$ cat src/rtl/serial_alu_ctrl_if.sv
// Command/result handshake bundle for serial_alu_ctrl.
// The master side issues commands and consumes results.
interface serial_alu_ctrl_if #(
   parameter int WIDTH = 16
);
   logic             in_valid;
   logic             in_ready;
   logic [WIDTH-1:0] op_a;
   logic [WIDTH-1:0] op_b;
   logic [1:0]       op_sel;
   logic             out_valid;
   logic             out_ready;
   logic [WIDTH-1:0] result;
   logic             carry;
   logic             zero;
   logic             overflow;

   modport master (
      output in_valid, op_a, op_b, op_sel, out_ready,
      input  in_ready, out_valid, result, carry, zero, overflow
   );

   modport slave (
      input  in_valid, op_a, op_b, op_sel, out_ready,
      output in_ready, out_valid, result, carry, zero, overflow
   );
endinterface

$ cat src/rtl/serial_alu_ctrl.sv
// Bit-serial sequencer around an external 1-bit ALU slice: LSB-first, one bit per clock.
//
// state  | meaning
// IDLE   | waiting for a command; in_ready high
// RUN    | feeding one operand bit pair per cycle to the slice
// DONE   | result held on the bus until out_ready
module serial_alu_ctrl #(
   parameter int WIDTH = 16
) (
   input  logic clk,
   input  logic rst_n,
   serial_alu_ctrl_if.slave bus,
   output logic slice_a,
   output logic slice_b,
   output logic slice_cin,
   output logic slice_s0,
   output logic slice_s1,
   input  logic slice_result,
   input  logic slice_cout
);
   localparam int CNT_W = (WIDTH > 2) ? $clog2(WIDTH) : 1;
   localparam logic [CNT_W-1:0] CNT_LAST = CNT_W'(WIDTH - 1);

   typedef enum logic [1:0] {S_IDLE, S_RUN, S_DONE} state_t;

   state_t           state_q, state_d;
   logic [WIDTH-1:0] a_q, a_d;
   logic [WIDTH-1:0] b_q, b_d;
   logic [WIDTH-1:0] res_q, res_d;
   logic [1:0]       op_q, op_d;
   logic [CNT_W-1:0] cnt_q, cnt_d;
   logic             cy_q, cy_d;
   logic             ovf_q, ovf_d;

   always_ff @(posedge clk or negedge rst_n) begin
      if (!rst_n) begin
         state_q <= S_IDLE;
         a_q     <= '0;
         b_q     <= '0;
         res_q   <= '0;
         op_q    <= '0;
         cnt_q   <= '0;
         cy_q    <= 1'b0;
         ovf_q   <= 1'b0;
      end else begin
         state_q <= state_d;
         a_q     <= a_d;
         b_q     <= b_d;
         res_q   <= res_d;
         op_q    <= op_d;
         cnt_q   <= cnt_d;
         cy_q    <= cy_d;
         ovf_q   <= ovf_d;
      end
   end

   always_comb begin
      state_d   = state_q;
      a_d       = a_q;
      b_d       = b_q;
      res_d     = res_q;
      op_d      = op_q;
      cnt_d     = cnt_q;
      cy_d      = cy_q;
      ovf_d     = ovf_q;
      slice_a   = 1'b0;
      slice_b   = 1'b0;
      slice_cin = 1'b0;

      unique case (state_q)
         S_IDLE: begin
            if (bus.in_valid) begin
               a_d     = bus.op_a;
               b_d     = bus.op_b;
               op_d    = bus.op_sel;
               cnt_d   = '0;
               res_d   = '0;
               cy_d    = bus.op_sel[1] & bus.op_sel[0];
               ovf_d   = 1'b0;
               state_d = S_RUN;
            end
         end
         S_RUN: begin
            slice_a   = a_q[0];
            slice_b   = b_q[0];
            slice_cin = cy_q;
            a_d       = a_q >> 1;
            b_d       = b_q >> 1;
            res_d     = {slice_result, res_q[WIDTH-1:1]};
            // logic ops never report a carry, whatever the slice says
            cy_d      = op_q[1] & slice_cout;
            cnt_d     = cnt_q + CNT_W'(1);
            if (cnt_q == CNT_LAST) begin
               ovf_d   = op_q[1] & (cy_q ^ slice_cout);
               state_d = S_DONE;
            end
         end
         S_DONE: begin
            if (bus.out_ready) begin
               state_d = S_IDLE;
            end
         end
         default: state_d = S_IDLE;
      endcase
   end

   assign slice_s0      = op_q[0];
   assign slice_s1      = op_q[1];
   assign bus.in_ready  = (state_q == S_IDLE);
   assign bus.out_valid = (state_q == S_DONE);
   assign bus.result    = res_q;
   assign bus.carry     = cy_q;
   assign bus.overflow  = ovf_q;
   assign bus.zero      = (res_q == '0);
endmodule

$ cat src/flat_wrapper.sv
// flat-port wrapper written by rule: the top's interface ports become plain ports
module serial_alu_ctrl_flat 
#(
   parameter int WIDTH = 16
)
  (clk, rst_n, slice_a, slice_b, slice_cin, slice_s0, slice_s1, slice_result, slice_cout, bus_in_valid, bus_op_a, bus_op_b, bus_op_sel, bus_out_ready, bus_in_ready, bus_out_valid, bus_result, bus_carry, bus_zero, bus_overflow);
  serial_alu_ctrl_if #(.WIDTH(WIDTH)) bus_i ();
  input  logic clk;
  input  logic rst_n;
  output logic slice_a;
  output logic slice_b;
  output logic slice_cin;
  output logic slice_s0;
  output logic slice_s1;
  input  logic slice_result;
  input  logic slice_cout;
  input wire logic [$bits(bus_i.in_valid)-1:0] bus_in_valid;
  input wire logic [$bits(bus_i.op_a)-1:0] bus_op_a;
  input wire logic [$bits(bus_i.op_b)-1:0] bus_op_b;
  input wire logic [$bits(bus_i.op_sel)-1:0] bus_op_sel;
  input wire logic [$bits(bus_i.out_ready)-1:0] bus_out_ready;
  output wire logic [$bits(bus_i.in_ready)-1:0] bus_in_ready;
  output wire logic [$bits(bus_i.out_valid)-1:0] bus_out_valid;
  output wire logic [$bits(bus_i.result)-1:0] bus_result;
  output wire logic [$bits(bus_i.carry)-1:0] bus_carry;
  output wire logic [$bits(bus_i.zero)-1:0] bus_zero;
  output wire logic [$bits(bus_i.overflow)-1:0] bus_overflow;
  assign bus_i.in_valid = bus_in_valid;
  assign bus_i.op_a = bus_op_a;
  assign bus_i.op_b = bus_op_b;
  assign bus_i.op_sel = bus_op_sel;
  assign bus_i.out_ready = bus_out_ready;
  assign bus_in_ready = bus_i.in_ready;
  assign bus_out_valid = bus_i.out_valid;
  assign bus_result = bus_i.result;
  assign bus_carry = bus_i.carry;
  assign bus_zero = bus_i.zero;
  assign bus_overflow = bus_i.overflow;
  serial_alu_ctrl #(.WIDTH(WIDTH)) u_core (.clk(clk), .rst_n(rst_n), .bus(bus_i), .slice_a(slice_a), .slice_b(slice_b), .slice_cin(slice_cin), .slice_s0(slice_s0), .slice_s1(slice_s1), .slice_result(slice_result), .slice_cout(slice_cout));
endmodule
$ cat config.mk
export PLATFORM = ihp-sg13g2
export DESIGN_NAME = serial_alu_ctrl_flat
export DESIGN_NICKNAME = d
export VERILOG_FILES = /design/src/rtl/serial_alu_ctrl_if.sv /design/src/rtl/serial_alu_ctrl.sv /design/src/flat_wrapper.sv
export SDC_FILE = /design/constraint.sdc
export NUM_CORES = 1
export LEC_CHECK = 0
export ABC_CLOCK_PERIOD_IN_PS = 1140
export BUFFER_PORTS_ARGS = -buffer_cell sg13g2_buf_4
export CORE_ASPECT_RATIO = 0.6
export CORE_MARGIN = 22
export CORE_UTILIZATION = 50
export CTS_CLUSTER_SIZE = 6
export DETAILED_ROUTE_END_ITERATION = 7
export GPL_TIMING_DRIVEN = 1
export PLACE_DENSITY_LB_ADDON = 0.12
export SETUP_SLACK_MARGIN = 0.2
export SYNTH_ARGS = -nofsm -noshare
export SYNTH_HDL_FRONTEND = slang
export SYNTH_SLANG_ARGS = --single-unit
$ cat constraint.sdc
create_clock -name clk -period 1.14 [get_ports clk]
set_input_delay 0.171 -clock clk [delete_from_list [all_inputs] [get_ports clk]]
set_output_delay 0.171 -clock clk [all_outputs]
set_load 0.005 [all_outputs]
==> results.json, run 1 <==
{
  "rsz0062_at_grt": "yes",
  "place_area_um2": 5930,
  "fin_cells": 358,
  "vias_per_cell": 5.68,
  "drc": 0,
  "skew_ps": 5.63,
  "crit_arrival_ps": 1340,
  "numCtsBuffers": 17,
  "violations": "fanout limit, setup timing",
  "num-nets-final": 394,
  "cts.htree.levels": 4,
  "cts-root-buf": "buf_4",
  "worst_slew_pin_slew_ps": 240,
  "vias": 2035,
  "antenna_found_initial": 0,
  "synthesis.nets": 257,
  "period_minus_slack_ps": 1140,
  "chipHeight_um": 121,
  "seqCellArea_um2": 2870,
  "crit_type": "flop to flop",
  "initial_utilization": 0.514,
  "yosysSeqAreaShare": 0.569,
  "synth.mux.area_fraction": 0.223,
  "ys_seq_elements": 58,
  "multi_input_area_um2": 1830,
  "synth_xor_area_frac": 0.00581,
  "ios": 66,
  "routedWlPerCell_um": 27.9,
  "dp_worst_setup_slack_ps": 51.0,
  "avgSynthCellArea_um2": 23.0,
  "grtUsagemetal2": 0.155,
  "status": "finished, violations left",
  "core_area_um2": 9730,
  "areaGrowthSynthToFinish_pct": 43.3,
  "synth-simple-area-share": 0.0589,
  "drt_wl_total_um": 10000,
  "tns_ps": -1.41,
  "layout_common_cells": "buf_4, mux2_1, dfrbpq_1, buf_8",
  "synth.distinct_cells": 23,
  "synth_cells": 217,
  "grt.busiest_layer": "Metal2",
  "syn_area_um2": 5000,
  "rows": 20,
  "cap_violations": 0,
  "critical_path.max_fanout": 6,
  "ir_drop_mv": 16.4,
  "powerDensity_nw_per_um2": 1260,
  "holdWs_ps": 32.1,
  "port_buffers": 65,
  "hpwl_um": 6980,
  "leakage_uw": 0.241,
  "slew-limit-headroom": 0.904,
  "tritoncts": "built",
  "synth_compound_area_frac": 0.0653,
  "cts_buffer_depth": 2,
  "clk_pin_slew_ps": 30,
  "cp-end-kind": "flop",
  "setup_violations": 1,
  "antenna_left": 0,
  "clkLatencyLatePin_ps": 330,
  "drt_iter0_markers": 40,
  "final_cell_area_um2": 7160,
  "first_pass_iters": 4,
  "place_inst": 302,
  "maxSlewViolCount": 0,
  "ctsHoldBuffers": 0,
  "drv_fanout": 1,
  "start_kind": "flop",
  "gr-usage-metal3": 0.112,
  "timing.fmax_ghz": 0.876,
  "grt_pass1_vias": 2215,
  "tap_cells": 0,
  "finalCritPeriodShare": 1.00,
  "grt_pass1_wl_um": 15000,
  "min_path_type": "primary input to flop",
  "synth_warnings": 1,
  "grt_usage": 0.0652,
  "worst_slack_ps": -1.41,
  "grt_util_metal4": 0,
  "hold_viol": 0,
  "final_common_cell": "buf_4",
  "fill_cells": 377,
  "dieArea_um2": 21000,
  "antenna_cells": 0,
  "grt_max_degree": 17,
  "synth_comb_area_leader": "multiplexers",
  "required_ps": 1340,
  "clock_sinks": 58,
  "grt_overflow": 0,
  "die_width_um": 173,
  "place_congestion": 0.536,
  "rrSetupSlack_ps": -1,
  "drive_above_1_share": 0.430
}
worst paths after layout:
path	depth (start not counted)	end	startpoint
setup reg to reg	9	u_core.cnt_q[2]$_DFFE_PN0P_	u_core.state_q[0]$_DFFE_PN0P_
hold reg to reg	2	u_core.a_q[14]$_DFFE_PN0P_	u_core.a_q[14]$_DFFE_PN0P_
max in group asynchronous	3	u_core.a_q[8]$_DFFE_PN0P_	rst_n
setup / recovery	9	u_core.cnt_q[2]$_DFFE_PN0P_	u_core.state_q[0]$_DFFE_PN0P_
hold / removal	3	u_core.a_q[15]$_DFFE_PN0P_	bus_op_a[15]
min in group asynchronous	1	u_core.bus.result[0]$_DFFE_PN0P_	rst_n
metrics by stage:
| stage | utilization | total power [µW] |
|---|---|---|
| floorplan | - | 5900 |
| global placement | 0.610 | 6580 |
| detailed placement | 0.610 | 6630 |
| CTS | 0.704 | 8740 |
| global route | 0.736 | 9430 |
| finish | 0.736 | 9030 |
what timing repair did:
action	in CTS	in global routing
pin swaps	8	8
resized for setup	60	25
setup buffers	20	13
endpoints found under the setup margin	58	64
where the power goes:
part,total (µW),switching [µW],internal (µW)
logic,2940,958,1980
registers,4420,404,4020
clock network,1660,595,1070
total,9030,1960,7070
cell families after synthesis:
logic type,Yosys count
AOI/OAI and AO/OA,32
xor gates and xnor gates,2
buffers and inverters,32
muxes,61
and+or+nand+nor,32
DFF,58
critical path: stages, from the launching register on:
cell and delay, ps:
dfrbpq_2 180, buf_1 80, buf_8 80, o21ai_1 170, buf_2 150, buf_16 90, buf_8 70, buf_8 70
o21ai_1 70, o21ai_1 40
cell type report:
type	count	area share
multi-input combinational	127	0.256
inverter	20	0.0155
clock inverter	6	0.00456
sequential	58	0.401
timing repair buffer	130	0.269
clock buffer	17	0.0548
layer usage:
layer   wire [µm]  up-vias
Metal4        136        0
Metal2       5190      917
Metal1          -     1090
Metal5          0        -
Metal3       4670       28
synth_stat cells (all sizes together):
| cell type | instances | area, µm² |
|---|---|---|
| mux2 | 61 | 1120 |
| dfrbpq | 58 | 2840 |
| inv | 20 | 109 |
| a22oi | 18 | 195 |
| buf | 12 | 279 |
| o21ai | 10 | 90.7 |
| nand2 | 9 | 65.3 |
| and2 | 5 | 45.4 |
| nand3 | 4 | 36.3 |
| nor2 | 4 | 29.0 |
| nor4 | 4 | 43.5 |
| a21oi | 3 | 27.2 |
| nand2b | 3 | 32.7 |
| and4 | 2 | 29.0 |
| xor2 | 2 | 29.0 |
| a21o | 1 | 12.7 |
| nor2b | 1 | 12.7 |
state kept, by name, summed over array words and instances (netlist names):
| name | cells |
|---|---|
| u_core.bus.result | 16 |
| u_core.b_q | 16 |
| u_core.cnt_q | 4 |
| u_core.state_q | 2 |
| u_core.bus.carry | 1 |
| u_core.a_q | 16 |
| u_core.op_q | 2 |
| u_core.bus.overflow | 1 |
No activity file was read; power rests on OpenSTA's default activity.
==> run 2, diff against run 1 <==
--- a/config.mk
+++ b/config.mk
@@ -9,7 +9,7 @@
 export BUFFER_PORTS_ARGS = -buffer_cell sg13g2_buf_4
 export CORE_ASPECT_RATIO = 0.6
 export CORE_MARGIN = 22
-export CORE_UTILIZATION = 50
+export CORE_UTILIZATION = 34
 export CTS_CLUSTER_SIZE = 6
 export DETAILED_ROUTE_END_ITERATION = 7
 export GPL_TIMING_DRIVEN = 1
@@ -18,3 +18,4 @@
 export SYNTH_ARGS = -nofsm -noshare
 export SYNTH_HDL_FRONTEND = slang
 export SYNTH_SLANG_ARGS = --single-unit
+export TNS_END_PERCENT = 20
==> results.json, run 2 (synthesis results as in run 1) <==
{
  "dp_worst_setup_slack_ps": 51.1,
  "cts.htree.levels": 4,
  "clk_pin_slew_ps": 30,
  "fin_cells": 343,
  "vias_per_cell": 5.52,
  "drive_above_1_share": 0.394,
  "tritoncts": "built",
  "r2r-end": "u_core.b_q[7]$_DFFE_PN0P_",
  "chipHeight_um": 138,
  "period_minus_slack_ps": 1080,
  "crit_type": "flop to primary output",
  "reg2regPathDepth": 7,
  "clkLatencyLatePin_ps": 290,
  "drt_wl_total_um": 9710,
  "rows": 24,
  "worst_slack_ps": 64.5,
  "port_buffers": 65,
  "slew-limit-headroom": 0.918,
  "required_ps": 970,
  "place_inst": 302,
  "die_width_um": 200,
  "r2r_start": "u_core.state_q[0]$_DFFE_PN0P_",
  "grt_pass1_wl_um": 14800,
  "timing.fmax_ghz": 0.930,
  "tap_cells": 0,
  "rsz0062_at_grt": "yes",
  "worst_slew_pin_slew_ps": 206,
  "routedWlPerCell_um": 28.3,
  "num-nets-final": 379,
  "ctsHoldBuffers": 0,
  "hpwl_um": 7270,
  "tns_ps": 0,
  "setup_violations": 0,
  "ir_drop_mv": 16.2,
  "vias": 1894,
  "leakage_uw": 0.507,
  "drc": 0,
  "antenna_cells": 0,
  "core_area_um2": 14200,
  "drv_fanout": 1,
  "holdPathEnd": "u_core.a_q[15]$_DFFE_PN0P_",
  "cp-end-kind": "primary output",
  "critical_path.max_fanout": 4,
  "cap_violations": 0,
  "grt_max_degree": 17,
  "final_common_cell": "buf_4",
  "min_path_type": "primary input to flop",
  "cts_buffer_depth": 2,
  "place_congestion": 0.510,
  "startpoint": "u_core.bus.result[4]$_DFFE_PN0P_",
  "initial_utilization": 0.353,
  "drt_iter0_markers": 98,
  "ios": 66,
  "seqCellArea_um2": 2870,
  "rrSetupSlack_ps": 130,
  "place_area_um2": 5960,
  "start_kind": "flop",
  "status": "finished, violations left",
  "cts-root-buf": "buf_8",
  "hold_viol": 0,
  "powerDensity_nw_per_um2": 1380,
  "grt_pass1_vias": 2192,
  "finalCritPeriodShare": 0.943,
  "dieArea_um2": 27600,
  "min_from": "bus_op_a[15]",
  "skew_ps": 2.35,
  "first_pass_iters": 4,
  "grt_overflow": 0,
  "numCtsBuffers": 17,
  "whs_path_depth": 3,
  "grt_usage": 0.0496,
  "maxSlewViolCount": 0,
  "multi_input_area_um2": 1810,
  "antenna_left": 0,
  "layout_common_cells": "buf_4, mux2_1, dfrbpq_1, inv_1, buf_1",
  "fill_cells": 772,
  "clock_sinks": 58,
  "areaGrowthSynthToFinish_pct": 44.1,
  "crit_arrival_ps": 900,
  "final_cell_area_um2": 7200,
  "antenna_found_initial": 0,
  "violations": "fanout limit"
}
run 2: final cells by class:
type	count	area share
sequential	58	0.398
multi-input combinational	127	0.251
timing repair buffer	115	0.226
clock buffer	17	0.104
inverter	20	0.0151
clock inverter	6	0.00454
run 2: worst max path at each step:
stage	endpoint	cells after the start
2_1_floorplan	u_core.b_q[14]$_DFFE_PN0P_	5
3_5_place_dp	u_core.b_q[12]$_DFFE_PN0P_	5
4_1_cts	bus_zero	3
5_1_grt	bus_zero	3
6_report	bus_zero	3
3_3_place_gp	u_core.b_q[11]$_DFFE_PN0P_	5
run 2: through the flow:
step	power, µW	hold slack (ps)	utilization
after floorplan	5900	262	-
after global placement	6660	281	0.421
after detailed placement	6660	285	0.421
after CTS	9850	39.4	0.497
after global routing	10400	44.2	0.508
final	9900	54.7	0.508
run 2: worst max-delay path, stage by stage, from the launching register on:
cell,delay [ps]
dfrbpq_2,210
nor4_2,140
and4_1,180
buf_4,90
run 2: power breakdown:
part / total [µW] / internal [µW] / switching (µW)
Clock: 2880 / 2110 / 767
Combinational: 2590 / 1760 / 826
Sequential: 4440 / 4020 / 414
Total: 9900 / 7900 / 2010
run 2: repair_timing:
item | in CTS | in global routing
setup buffers | 15 | 3
setup endpoints to repair | 53 | 59
gates resized for setup | 32 | 20
pin swaps | 5 | 4
run 2: per-layer routing:
metal | wire length (µm) | part of all wire | track usage | up-vias
Metal1 | - | - | - | 1061
Metal5 | 0 | 0 | 0 | -
Metal3 | 5100 | 0.53 | 0.0943 | 6
Metal2 | 4590 | 0.47 | 0.105 | 827
Metal4 | 13 | 0.0013 | 0 | 0
